[src/rtl/bp_pkg.sv]
// bp_pkg: shared counter encodings and default table size for the branch history table
package bp_pkg;
  typedef enum logic [1:0] {SNT = 2'b00, WNT = 2'b01, WT = 2'b10, ST = 2'b11} ctr_e;
  localparam int BP_INDEX_BITS = 6;
endpackage

[src/rtl/bht_counter_update.sv]
// bht_counter_update: 2-bit saturating counter next-state logic
module bht_counter_update
  import bp_pkg::*;
(
  input  logic [1:0] state_i,
  input  logic       taken_i,
  output logic [1:0] next_state_o
);
  always_comb
    next_state_o = taken_i ? ((state_i == ST) ? state_i : state_i + 2'd1)
                           : ((state_i == SNT) ? state_i : state_i - 2'd1);
endmodule

[src/rtl/branch_predictor_bht.sv]
// branch_predictor_bht: flop-based table of 2-bit counters with resolve statistics
module branch_predictor_bht
  import bp_pkg::*;
#(
  parameter int         INDEX_BITS   = BP_INDEX_BITS,
  parameter logic [1:0] COUNTER_INIT = WNT
) (
  input  logic        clk,
  input  logic        rst,
  input  logic [31:0] PCNow_ID,
  input  logic        IsBranch_ID,
  output logic        Prediction,
  input  logic        Resolve_EX,
  input  logic        Squash_EX,
  input  logic [31:0] PCNow_EX,
  input  logic        Taken_EX,
  input  logic        Prediction_EX,
  output logic        Mispredict,
  output logic [31:0] BranchCount,
  output logic [31:0] MispredictCount
);
  localparam int ENTRIES = 1 << INDEX_BITS;
  logic [1:0]            bht_q [ENTRIES];
  logic [INDEX_BITS-1:0] rd_idx, wr_idx;
  logic [1:0]            wr_next;
  logic                  res_valid;
  logic [31:0]           branch_cnt_q, branch_cnt_d, mis_cnt_q, mis_cnt_d;
  logic                  unused_pc;
  assign unused_pc = ^{PCNow_ID[31:INDEX_BITS+2], PCNow_ID[1:0], PCNow_EX[31:INDEX_BITS+2], PCNow_EX[1:0]};
  assign rd_idx    = PCNow_ID[INDEX_BITS+1:2];
  assign wr_idx    = PCNow_EX[INDEX_BITS+1:2];
  // rst gating keeps a resolve during reset from flagging or counting anything
  assign res_valid    = Resolve_EX & ~Squash_EX & ~rst;
  assign Prediction   = bht_q[rd_idx][1] & IsBranch_ID;
  assign Mispredict   = res_valid & (Taken_EX != Prediction_EX);
  assign branch_cnt_d = branch_cnt_q + {31'd0, ~&branch_cnt_q};
  assign mis_cnt_d    = mis_cnt_q + {31'd0, ~&mis_cnt_q};
  assign BranchCount     = branch_cnt_q;
  assign MispredictCount = mis_cnt_q;
  bht_counter_update u_upd (
    .state_i      (bht_q[wr_idx]),
    .taken_i      (Taken_EX),
    .next_state_o (wr_next)
  );
  always_ff @(posedge clk or posedge rst)
    if (rst) begin
      for (int i = 0; i < ENTRIES; i++) bht_q[i] <= COUNTER_INIT;
      branch_cnt_q <= '0;
      mis_cnt_q    <= '0;
    end else begin
      if (res_valid) begin
        bht_q[wr_idx] <= wr_next;
        branch_cnt_q  <= branch_cnt_d;
      end
      if (Mispredict) mis_cnt_q <= mis_cnt_d;
    end
endmodule

[config.mk]
export PLATFORM = ihp-sg13g2
export DESIGN_NAME = branch_predictor_bht
export DESIGN_NICKNAME = d
export VERILOG_FILES = /design/src/rtl/bp_pkg.sv /design/src/rtl/bht_counter_update.sv /design/src/rtl/branch_predictor_bht.sv
export SDC_FILE = /design/constraint.sdc
export NUM_CORES = 1
export LEC_CHECK = 0
export CAP_MARGIN = 20
export CELL_PAD_IN_SITES_DETAIL_PLACEMENT = 2
export CELL_PAD_IN_SITES_GLOBAL_PLACEMENT = 2
export CORE_ASPECT_RATIO = 0.9
export CORE_MARGIN = 25
export CORE_UTILIZATION = 30
export CTS_BUF_LIST = sg13g2_buf_16
export CTS_CLUSTER_SIZE = 7
export DETAILED_ROUTE_END_ITERATION = 8
export DONT_BUFFER_PORTS = 1
export PLACE_DENSITY_LB_ADDON = 0.3
export REMOVE_ABC_BUFFERS = 1
export SLEW_MARGIN = 30
export SYNTH_ARGS = -nofsm -noshare
export SYNTH_HDL_FRONTEND = slang
export SYNTH_SLANG_ARGS = --single-unit
[constraint.sdc]
create_clock -name clk -period 6.45 [get_ports clk]
set_clock_uncertainty 0.05 [all_clocks]
set_input_delay 1.935 -clock clk [delete_from_list [all_inputs] [get_ports clk]]
set_output_delay 1.935 -clock clk [all_outputs]
set_load 0.05 [all_outputs]
* Yosys cells after proc, flatten, opt, wreduce, memory -nomap -nowiden
Index checks and enable logic that the tools add are counted.
W data, S select, Z words.
** Word-level totals
- Register bits after elaboration :: 192
- Latch bits :: 0
- Bits in writable memories :: 0
- Memory bits (read-only) :: 0
- Input bits :: 71
- Output and inout bits :: 66
- Word-level logic and storage cells :: 101
- Memories kept :: 0
** Operators by class
- Add/sub/neg operators :: 4
- Multiply operators :: 0
- Div/mod/pow operators :: 0
- $lt $le $gt $ge :: 3
- Eq/ne operators :: 2
- Shift-type cells :: 0
- Mux-type cells :: 12
- Bitwise operators :: 8
- Reduce and logical (&&, ||, !) cells :: 6
** Operator list (count)
- $bwmux W128 :: 1
- $add A32 B1 Y32 :: 2
- $reduce_and A32 Y1 :: 2
- $bmux W2 S6 :: 2
- $mux W2 :: 8
- $ge A7 B7 Y1 const B :: 2
- $not A6 Y7 :: 2
- $demux W2 S6 :: 1
- $lt A7 B1 Y1 const B :: 1
- $and A1 B1 Y1 :: 4
- $add A2 B1 Y2 const B :: 1
- $eq A2 B2 Y1 const B :: 1
- $logic_not A1 Y1 :: 2
- $logic_not A2 Y1 :: 1
- $not A1 Y1 :: 2
- $sub A2 B1 Y2 const B :: 1
- $logic_and A1 B1 Y1 :: 1
- $ne A1 B1 Y1 :: 1

* Longest topological paths before layout
Gate-level depths: netlist of run 1.
- Depth after elaboration :: 8
- Depth in mapped cells :: 13
- Depth with buffers taken out :: 8

* Cells and area by module
A second synthesis of run 1 with hierarchy kept.
** Unflattened totals
- Cell total of the unflattened synthesis :: 945
- Area total of the unflattened synthesis :: 17909.6 um2
** By module, submodules not included
- branch_predictor_bht :: instances 1, cells an instance 939, area each 17855.2 um2, seq. area each 9405.8 um2
- bht_counter_update :: instances 1, cells an instance 6, area each 54.4 um2, seq. area each 0.0 um2

* Least setup slack after synthesis of run 1
OpenSTA, ideal clock, no wires.
- Kind :: input -> output
- Start :: in PCNow_ID[4]
- End :: out Prediction
- Arrival time :: 3.191 ns
- Required time :: 4.465 ns
- Slack :: 1.274 ns
- Cell stages on the path :: 6
- Buffers on the path :: 2
- Cell sequence :: buf_1 buf_1 mux4_1 mux4_1 mux4_1 and2_1
** Between the ends
- Word-level cells in the longest chain between the ends :: 5
** RTL lines
- start, declared :: RTL line branch_predictor_bht.sv:10 : input logic [31:0] PCNow_ID,
- $not A6 Y7 (not written as such) :: RTL line branch_predictor_bht.sv:34 : assign Prediction = bht_q[rd_idx][1] & IsBranch_ID;
- $bmux W2 S6 :: RTL line branch_predictor_bht.sv:34
- $mux W2 (not written as such) (2 in series) :: RTL line branch_predictor_bht.sv:34
- $and A1 B1 Y1 :: RTL line branch_predictor_bht.sv:34
- end, declared :: RTL line branch_predictor_bht.sv:12 : output logic Prediction,
No other way between the ends. The select of a mux whose other input is x is not followed.

* Final worst setup path of run 1
- Start :: in PCNow_ID[2]
- End :: out Prediction
Same word-level chain as after synthesis.

==> results of run 1 <==
## Yosys cell counts (all sizes together), types with 7 or more instances
cell	n
nor2	87
o21ai	22
nand2b	16
and4	7
dfrbpq	192
nor2b	14
nand3	33
mux2	139
or2	9
xnor2	45
a21oi	17
nand4	22
mux4	33
xor2	16
and2	14
buf	59
a22oi	10
nand3b	9
nor3	12
nand2	38
inv	19
## cell type report
class | count | area (sq um)
clock buffer | 49 | 2223
fill | 3836 | 39930
inverter | 19 | 107.1
multi-input combinational | 562 | 7662
sequential | 192 | 9406
timing repair buffer | 60 | 435.5
## state kept, by name, summed over array words and instances (netlist names)
name             count
bht_q              128
BranchCount         32
MispredictCount     32
## where the power goes
part / internal, mW / total (mW) / switching [mW]
Clock: 1.10 / 1.55 / 0.444
Sequential: 1.71 / 1.79 / 0.0808
Combinational: 0.0779 / 0.156 / 0.0780
Total: 2.88 / 3.49 / 0.602
## layer usage
layer	routed length [microns]	GRT usage, %
Metal4	330	0
Metal2	21080	14.06
Metal5	0	0
Metal3	18080	9.907
## through the flow
step	instances	instance area, sq um	hold WS (ns)	setup slack [ns]	power [mW]
floorplan	773	17180	0.2466	1.000	1.908
global placement	833	17610	0.2577	1.424	1.956
detailed placement	833	17610	0.2587	1.431	1.959
CTS	882	19830	0.2670	1.433	3.510
global route	882	19830	0.2735	1.375	3.580
finish	882	19830	0.2617	1.455	3.489
## how the worst min path moves through the flow
| stage | slack (ns) | depth (start not counted) | to |
|---|---|---|---|
| 2_1_floorplan | 0.25 | 1 | bht_q[36] |
| 3_3_place_gp | 0.26 | 1 | bht_q[36] |
| 3_5_place_dp | 0.26 | 1 | bht_q[30] |
| 4_1_cts | 0.27 | 1 | bht_q[36] |
| 5_1_grt | 0.27 | 1 | bht_q[16] |
| 6_report | 0.26 | 1 | bht_q[30] |
## critical path, delay by kind of cell
family,cells,cell delay [ns]
muxes,2,0.45
and+or+nand+nor,2,0.35
AOI/OAI and AO/OA,2,0.27
## cells by family after synthesis
kind of cell / count (synthesis)
and+or+nand+nor: 268
muxes: 172
buffers and inverters: 78
DFF: 192
xor gates and xnor gates: 61
AOI/OAI and AO/OA: 61
==> flow_metrics.env, run 1 <==
export IMPL_status="finished with violations"
export IMPL_violations="max-fanout violations"
export IMPL_antenna_found_initial=0
export IMPL_portBuffers=0
export IMPL_clock_sinks=192
export IMPL_min_period_over_period_pct=77.44
export IMPL_synth_top_flop_cell="dfrbpq_1"
export IMPL_max_slew_worst_pin_slew_ns=0.7808
export IMPL_drt_first_pass_iters=4
export IMPL_drv_fanout=1
export IMPL_layout_commonest_cell="dfrbpq_1"
export IMPL_areaGrowthSynthToFinish_pct=8.582
export IMPL_synth_comb_area_leader="multiplexers"
export IMPL_finalMaxSlewViolations=0
export IMPL_cp_slowest_stage_delay_ns=0.27
export IMPL_start_util_pct=30.56
export IMPL_yosysSeqAreaShare_pct=51.50
export IMPL_yosysTopAreaCellShare_pct=51.50
export IMPL_vdd_drop_max_uv=4744
export IMPL_drt_vias_per_instance=7.247
export IMPL_synth_mux_area_fraction_pct=20.69
export IMPL_n_antenna_cell=0
export IMPL_synthDistinctLibCells=36
export IMPL_cts_clk_slew_worst_paths_ns=0.02
export IMPL_ctsResizeCount=0
export IMPL_grt_pass1_wl_mm=58.43
export IMPL_ys_ff_latch=192
export IMPL_gp_congestion=0.4736
export IMPL_track_usage_pct=5.889
export IMPL_critPathKind="input port to output port"
export IMPL_dpl_hpwl_mm=27.90
export IMPL_tap_cells=0
export IMPL_path_common_cell="mux4_1"
export IMPL_synth_cells=832
export IMPL_fin_util_pct=33.18
export IMPL_ys_top_cells_by_area="dfrbpq_1 (51%), mux2_1 (14%), mux4_1 (6.9%)"
export IMPL_grt_pass1_vias=7275
export IMPL_hold_start="bht_q[30]"
export IMPL_post_drt_wl_per_cell_microns=44.78
export IMPL_rsz0062_at_grt="false"
export IMPL_syn_area_sq_mm=0.01827
export IMPL_layout_nets=955
export IMPL_cts_tree="done"
export IMPL_worstSkewPairLatency_ns=0.30
export IMPL_setup_tns_final_ns=0
export IMPL_drt_iter0_drc=244
export IMPL_yosysWarnings=1
export IMPL_reg2reg_slack_ns=4.11
export IMPL_synth_avg_cell_area_sq_um=21.95
export IMPL_cp_end_kind="output port"
export IMPL_reg2reg_to="bht_q[8]"
export IMPL_r2r_cells=11
export IMPL_routed_wl_mm=39.50
export IMPL_htreeDepth=5
export IMPL_cp_arrival_ns=3.01
export IMPL_hold_class="register to register"
export IMPL_setup_viol=0
export IMPL_slowest_stage="mux4_1"
export IMPL_cts_inserted_buffers=49
export IMPL_drc=0
export IMPL_ant_nets=0
export IMPL_layout_common_cells="dfrbpq_1 (192), mux2_1 (139), nor2_1 (84)"
export IMPL_power_density_mw_per_mm2=175.9
export IMPL_endpoint="Prediction"
export IMPL_crit_chain="mux4_1 > nor2b_1 > a21oi_1 > o21ai_1 > mux4_1 > and2_1"
export IMPL_r2r_start="bht_q[63]"
export IMPL_synth_xor_area_share_pct=4.848
export IMPL_cts_root_buffer="buf_16"
export IMPL_cts_hold_buf=0
export IMPL_yosys_area_share_simple_pct=12.98
export IMPL_path_max_fanout=15
export IMPL_crit_start="PCNow_ID[2]"
export IMPL_required_ns=4.47
export IMPL_yosysTopAreaCell="dfrbpq_1"
export IMPL_max_cap_violations=0
export IMPL_grt_max_degree=59
export IMPL_io_pins=137
export IMPL_route_vias_total=6392
export IMPL_fp_dieW_microns=310.1
export IMPL_core_area_sq_mm=0.05977
export IMPL_layout_drive_gt1_share_pct=6.689
export IMPL_cts_max_path_buffers=3
export IMPL_fmax_mhz=200.2
export IMPL_rows=61
export IMPL_synth_compound_area_share_pct=3.425
export IMPL_grt_overflow=0
export IMPL_final_min_clock_period_ns=4.995
export IMPL_maxSlewHeadroom_pct=68.86
export IMPL_finalHoldViolations=0
export IMPL_leakage_nw=2613
export IMPL_dieArea_sq_mm=0.08809
export IMPL_startpoint_type="input port"
export IMPL_die_h_microns=284.1
export IMPL_postCtsSetupBuffers=0
Note: power is estimated with default switching activity, not from simulation.
==> run 2, diff against run 1 <==
--- a/config.mk
+++ b/config.mk
@@ -5,6 +5,7 @@
 export SDC_FILE = /design/constraint.sdc
 export NUM_CORES = 1
 export LEC_CHECK = 0
+export ABC_AREA = 1
 export CAP_MARGIN = 20
 export CELL_PAD_IN_SITES_DETAIL_PLACEMENT = 2
 export CELL_PAD_IN_SITES_GLOBAL_PLACEMENT = 2
==> constraint.sdc (replaced) <==
create_clock -name clk -period 4.4 [get_ports clk]
set_clock_uncertainty 0.05 [all_clocks]
set_input_delay 1.32 -clock clk [delete_from_list [all_inputs] [get_ports clk]]
set_output_delay 1.32 -clock clk [all_outputs]
set_load 0.05 [all_outputs]
==> run 2 against run 1 <==
Against the previous run: the flow still finishes with violations (max-fanout violations); final cell count up 72%; hold slack worse by 0.020 ns; global-route usage up 1.8 points; count of clock-buffer cells in the layout unchanged; utilization up 0.24 points; sequential power up 49%; combinational power up 83%; wire length up 39%; critical path type unchanged; largest power group unchanged.
==> flow_metrics.env, run 2 <==
export IMPL_cts_max_path_buffers=3
export IMPL_die_h_microns=294.1
export IMPL_fin_ws_ns=0.4380
export IMPL_max_slew_worst_pin_slew_ns=0.6010
export IMPL_leakage_nw=2790
export IMPL_cp_arrival_ns=2.59
export IMPL_ys_ff_latch=192
export IMPL_drc=0
export IMPL_cts_root_buffer="buf_16"
export IMPL_vdd_drop_max_uv=4456
export IMPL_syn_area_sq_mm=0.01987
export IMPL_max_cap_violations=0
export IMPL_cts_tree="done"
export IMPL_status="finished with violations"
export IMPL_place_inst=1469
export IMPL_p_seq_share_pct=51.0
export IMPL_postCtsSetupBuffers=0
export IMPL_synth_avg_cell_area_sq_um=13.91
export IMPL_track_usage_pct=7.669
export IMPL_gp_congestion=0.4788
export IMPL_htreeDepth=5
export IMPL_tap_cells=0
export IMPL_antenna_found_initial=0
export IMPL_p_sw_mw=1.010
export IMPL_grt_pass1_vias=10587
export IMPL_required_ns=3.03
export IMPL_min_period_over_period_pct=90.05
export IMPL_p_clk_share_pct=43.5
export IMPL_yosysTopAreaCell="dfrbpq_1"
export IMPL_route_vias_total=9504
export IMPL_yosysWarnings=1
export IMPL_finalNonFillerCells=1518
export IMPL_grt_max_degree=37
export IMPL_grt_pass1_wl_mm=81.56
export IMPL_cp_end_kind="output port"
export IMPL_drt_first_pass_iters=4
export IMPL_final_min_clock_period_ns=3.962
export IMPL_rows=64
export IMPL_layout_nets=1591
export IMPL_cts_hold_buf=0
export IMPL_ys_top_cells_by_area="dfrbpq_1 (47%), nand2_1 (14%), nand3_1 (9.1%)"
export IMPL_netlist_top_cells_count="nand2_1 (392), nand3_1 (200), dfrbpq_1 (192), inv_1 (159), nor2_1 (136)"
export IMPL_setup_tns_final_ns=0
export IMPL_setup_viol=0
export IMPL_drt_iter0_drc=419
export IMPL_start_util_pct=30.34
export IMPL_pre_cts_ws_ns=0.3995
export IMPL_clock_sinks=192
export IMPL_maxSlewHeadroom_pct=76.03
export IMPL_core_area_sq_mm=0.06549
export IMPL_drt_vias_per_instance=6.261
export IMPL_critPathKind="input port to output port"
export IMPL_path_max_fanout=36
export IMPL_ant_nets=0
export IMPL_cts_clk_slew_worst_paths_ns=0.02
export IMPL_internal_power_mw=4.209
export IMPL_grt_overflow=0
export IMPL_n_antenna_cell=0
export IMPL_fmax_mhz=252.4
export IMPL_fp_dieW_microns=321.3
export IMPL_cts_inserted_buffers=49
export IMPL_areaGrowthSynthToFinish_pct=10.17
export IMPL_worstSkewPairLatency_ns=0.31
export IMPL_io_pins=137
export IMPL_portBuffers=0
export IMPL_layout_commonest_cell="nand2_1"
export IMPL_p_sw_share_pct=19.35
export IMPL_dieArea_sq_mm=0.09450
export IMPL_finalHoldViolations=0
export IMPL_power_density_mw_per_mm2=238.5
export IMPL_largest_register_ff_count=128
export IMPL_yosysTopAreaCellShare_pct=47.34
export IMPL_violations="max-fanout violations"
export IMPL_ctsResizeCount=0
export IMPL_synthDistinctLibCells=30
export IMPL_synth_cells=1428
export IMPL_layout_drive_gt1_share_pct=5.995
export IMPL_rsz0062_at_grt="false"
export IMPL_post_drt_wl_per_cell_microns=36.21
export IMPL_whs_ns=0.2418
export IMPL_layout_common_cells="nand2_1 (392), nand3_1 (200), dfrbpq_1 (192)"
export IMPL_routed_wl_mm=54.96
export IMPL_hold_class="register to register"
export IMPL_finalMaxSlewViolations=0
export IMPL_p_comb_share_pct=5.5
export IMPL_num_fill_cells=4583
export IMPL_yosysSeqAreaShare_pct=47.34
export IMPL_synth_most_common_cell="nand2_1"
export IMPL_dpl_hpwl_mm=41.34
export IMPL_startpoint_type="input port"
export IMPL_top_register="bht_q"
export IMPL_synth_top_flop_cell="dfrbpq_1"
export IMPL_drv_fanout=1
run 2: logic make-up (layout without fill, tap and decap cells):
kind of cell / Yosys count / in the layout / synth area share (%)
xor gates and xnor gates: 40 / 40 / 2.922
DFF: 192 / 192 / 47.34
and+or+nand+nor: 860 / 860 / 35.18
buffers and inverters: 222 / 312 / 9.324
AOI/OAI and AO/OA: 114 / 114 / 5.233
run 2: final timing paths:
| path | start | end | slack, ns | depth (start not counted) |
|---|---|---|---|---|
| worst max register to register | bht_q[93] | bht_q[56] | 2.11 | 13 |
| worst min register to register | bht_q[50] | bht_q[50] | 0.24 | 2 |
| max in group asynchronous | rst | bht_q[30] | 2.22 | 4 |
| min in group asynchronous | rst | bht_q[81] | 1.16 | 1 |
| worst max-delay path | PCNow_ID[4] | Prediction | 0.44 | 10 |
| worst min-delay path | bht_q[50] | bht_q[50] | 0.24 | 2 |
run 2: metal layers:
layer / wire (microns) / global-route usage (%) / share of wire [%]
Metal5: 4 / 0 / 0.0073
Metal4: 672 / 0.1044 / 1.2
Metal3: 25560 / 13.03 / 47
Metal2: 28730 / 18.03 / 52
run 2: final cells by class:
| cell class | instances | area, sq um | area share, % |
|---|---|---|---|
| multi-input cells | 1014 | 8609 | 39.33 |
| clock buffers | 49 | 2223 | 10.15 |
| repair buffers | 98 | 727.6 | 3.324 |
| inverters | 165 | 923.5 | 4.219 |
| flip-flops and latches | 192 | 9406 | 42.97 |
run 2: power by group through the flow:
stage / combinational (mW) / sequential, mW / clock, mW
4_1_cts: 0.288 / 2.67 / 2.29
2_1_floorplan: 0.180 / 2.65 / 0
3_3_place_gp: 0.280 / 2.68 / 0
6_report: 0.286 / 2.66 / 2.27
3_5_place_dp: 0.286 / 2.68 / 0
5_1_grt: 0.321 / 2.68 / 2.38
run 2: worst max-delay path: stages:
cell	delay [ns]
inv_1	0.11
buf_1	0.20
a21oi_1	0.10
o21ai_1	0.05
nand3_1	0.10
nand3_1	0.08
and3_1	0.12
o21ai_1	0.07
a21oi_1	0.16
buf_1	0.26
run 2: through the flow:
stage	utilization (%)	area [sq um]	power, mW
3_5_place_dp	30.03	19670	2.969
5_1_grt	33.42	21890	5.376
6_report	33.42	21890	5.221
2_1_floorplan	-	18940	2.830
3_3_place_gp	30.03	19670	2.961
4_1_cts	33.42	21890	5.247
==> run 3, diff against run 2 <==
--- a/config.mk
+++ b/config.mk
@@ -16,7 +16,7 @@
 export CTS_CLUSTER_SIZE = 7
 export DETAILED_ROUTE_END_ITERATION = 8
 export DONT_BUFFER_PORTS = 1
-export PLACE_DENSITY_LB_ADDON = 0.3
+export PLACE_DENSITY_LB_ADDON = 0.1
 export REMOVE_ABC_BUFFERS = 1
 export SLEW_MARGIN = 30
 export SYNTH_ARGS = -nofsm -noshare
==> run 3 against run 2 <==
Against the previous run: the run still ends with max-fanout violations unresolved; sequential share of layout area fell by 0.17 points; hold slack got worse by 0.0023 ns; count of clock-buffer cells in the layout did not move; largest power group unchanged.
==> flow_metrics.env, run 3 (synthesis results as in run 2) <==
export IMPL_internal_power_mw=4.211
export IMPL_n_antenna_cell=0
export IMPL_p_seq_share_pct=50.8
export IMPL_cts_tree="done"
export IMPL_portBuffers=0
export IMPL_cp_arrival_ns=2.50
export IMPL_finalMaxSlewViolations=0
export IMPL_die_h_microns=294.1
export IMPL_gp_congestion=0.4757
export IMPL_layout_common_cells="nand2_1 (392), nand3_1 (200), dfrbpq_1 (192)"
export IMPL_drc=0
export IMPL_drt_iter0_drc=340
export IMPL_leakage_nw=2776
export IMPL_max_slew_worst_pin_slew_ns=0.5059
export IMPL_rsz0062_at_grt="false"
export IMPL_maxSlewHeadroom_pct=79.82
export IMPL_ant_nets=0
export IMPL_power_density_mw_per_mm2=238.0
export IMPL_areaGrowthSynthToFinish_pct=10.62
export IMPL_r2r_cells=14
export IMPL_hold_class="register to register"
export IMPL_rows=64
export IMPL_io_pins=137
export IMPL_clock_sinks=192
export IMPL_min_period_over_period_pct=87.95
export IMPL_violations="max-fanout violations"
export IMPL_fp_dieW_microns=321.3
export IMPL_setup_viol=0
export IMPL_cts_hold_buf=0
export IMPL_fin_util_pct=33.56
export IMPL_setup_tns_final_ns=0
export IMPL_crit_chain="inv_1 > buf_1 > a21oi_1 > o21ai_1 > nand3_1 > nand3_1 > and3_1 > o21ai_1 > a21oi_1 > buf_2"
export IMPL_fmax_mhz=258.4
export IMPL_grt_pass1_wl_mm=82.29
export IMPL_metal2_length_mm=28.81
export IMPL_slowest_stage="buf_1"
export IMPL_top_register="bht_q"
export IMPL_route_vias_total=9445
export IMPL_vdd_drop_max_uv=15000
export IMPL_path_max_fanout=36
export IMPL_hold_depth=2
export IMPL_postCtsSetupBuffers=0
export IMPL_num_fill_cells=4607
export IMPL_grt_max_degree=37
export IMPL_cts_max_path_buffers=3
export IMPL_post_drt_wl_per_cell_microns=36.39
export IMPL_p_comb_share_pct=5.5
export IMPL_core_area_sq_mm=0.06549
export IMPL_p_sw_share_pct=19.43
export IMPL_cts_root_buffer="buf_16"
export IMPL_antenna_found_initial=0
export IMPL_layout_commonest_cell="nand2_1"
export IMPL_hold_start="bht_q[30]"
export IMPL_cp_end_kind="output port"
export IMPL_start_util_pct=30.34
export IMPL_drt_first_pass_iters=4
export IMPL_grt_overflow=0
export IMPL_critPathKind="input port to output port"
export IMPL_seq_area_sq_mm=0.009406
export IMPL_reg2reg_to="bht_q[49]"
export IMPL_whs_endpoint="bht_q[30]"
export IMPL_whs_ns=0.2395
export IMPL_layout_nets=1604
export IMPL_multiInputGateArea_sq_mm=0.008609
export IMPL_p_clk_share_pct=43.7
export IMPL_startpoint_type="input port"
export IMPL_finalHoldViolations=0
export IMPL_critPathBufInv=3
export IMPL_metal4_wirelength_microns=154
export IMPL_final_min_clock_period_ns=3.870
export IMPL_metal3_length_mm=26.74
export IMPL_routed_wl_mm=55.71
export IMPL_r2r_start="bht_q[3]"
export IMPL_cp_slowest_stage_delay_ns=0.21
export IMPL_dpl_hpwl_mm=42.30
export IMPL_track_usage_pct=7.819
export IMPL_worstSkewPairLatency_ns=0.30
export IMPL_p_sw_mw=1.016
export IMPL_htreeDepth=5
export IMPL_largest_register_ff_count=128
export IMPL_max_cap_violations=0
export IMPL_dieArea_sq_mm=0.09450
export IMPL_drv_fanout=1
export IMPL_crit_family="buffers and inverters"
export IMPL_reg2reg_slack_ns=2.35
export IMPL_drt_vias_per_instance=6.169
export IMPL_grt_pass1_vias=10601
export IMPL_ctsResizeCount=0
export IMPL_layout_drive_gt1_share_pct=5.944
export IMPL_cts_inserted_buffers=49
export IMPL_cts_clk_slew_worst_paths_ns=0.02
export IMPL_status="finished with violations"
export IMPL_tap_cells=0
export IMPL_required_ns=3.03
==> run 3: cell types whose count changed in the layout (fill, tap and decap cells not counted) <==
cell   delta
buf_4     -1
buf_2     +1
buf_1    +13
==> run 3: worst max path at each step <==
| stage | from | end | depth (start not counted) |
|---|---|---|---|
| floorplan | rst | Mispredict | 5 |
| finish | PCNow_ID[4] | Prediction | 10 |
| global route | PCNow_ID[4] | Prediction | 10 |
| detailed placement | PCNow_ID[4] | Prediction | 10 |
| global placement | PCNow_ID[4] | Prediction | 10 |
| CTS | PCNow_ID[4] | Prediction | 10 |
==> run 3: tightest hold or removal path, cell delays in order, from the launching register on <==
cell      delay, ns
dfrbpq_1       0.17
nand2_1        0.04
nand2_1        0.04
==> run 3: stage by stage <==
stage          area [sq um]  setup WS, ns  power (mW)  std cells
2_1_floorplan         18940       -0.9227       2.830       1371
3_3_place_gp          19760        0.4480       2.966       1482
3_5_place_dp          19760        0.4151       2.969       1482
4_1_cts               21980        0.4094       5.268       1531
5_1_grt               21980        0.3199       5.384       1531
6_report              21980        0.5300       5.230       1531
==> run 3: area by class of cell <==
type | instances | area share (%)
clock buffers | 49 | 10.11
inverters | 165 | 4.202
multi-input cells | 1014 | 39.17
flip-flops and latches | 192 | 42.80
repair buffers | 111 | 3.715
==> run 3: metal layers <==
metal   share of wire [%]  GRT usage (%)
Metal2                 52          17.99
Metal3                 48          13.68
Metal4               0.28              0
Metal5                  0              0
==> run 3: power by group through the flow <==
stage	Clock, mW	Sequential [mW]	Combinational [mW]
global route	2.39	2.67	0.329
global placement	0	2.68	0.289
floorplan	0	2.65	0.180
finish	2.28	2.66	0.290
detailed placement	0	2.68	0.292
CTS	2.31	2.66	0.295
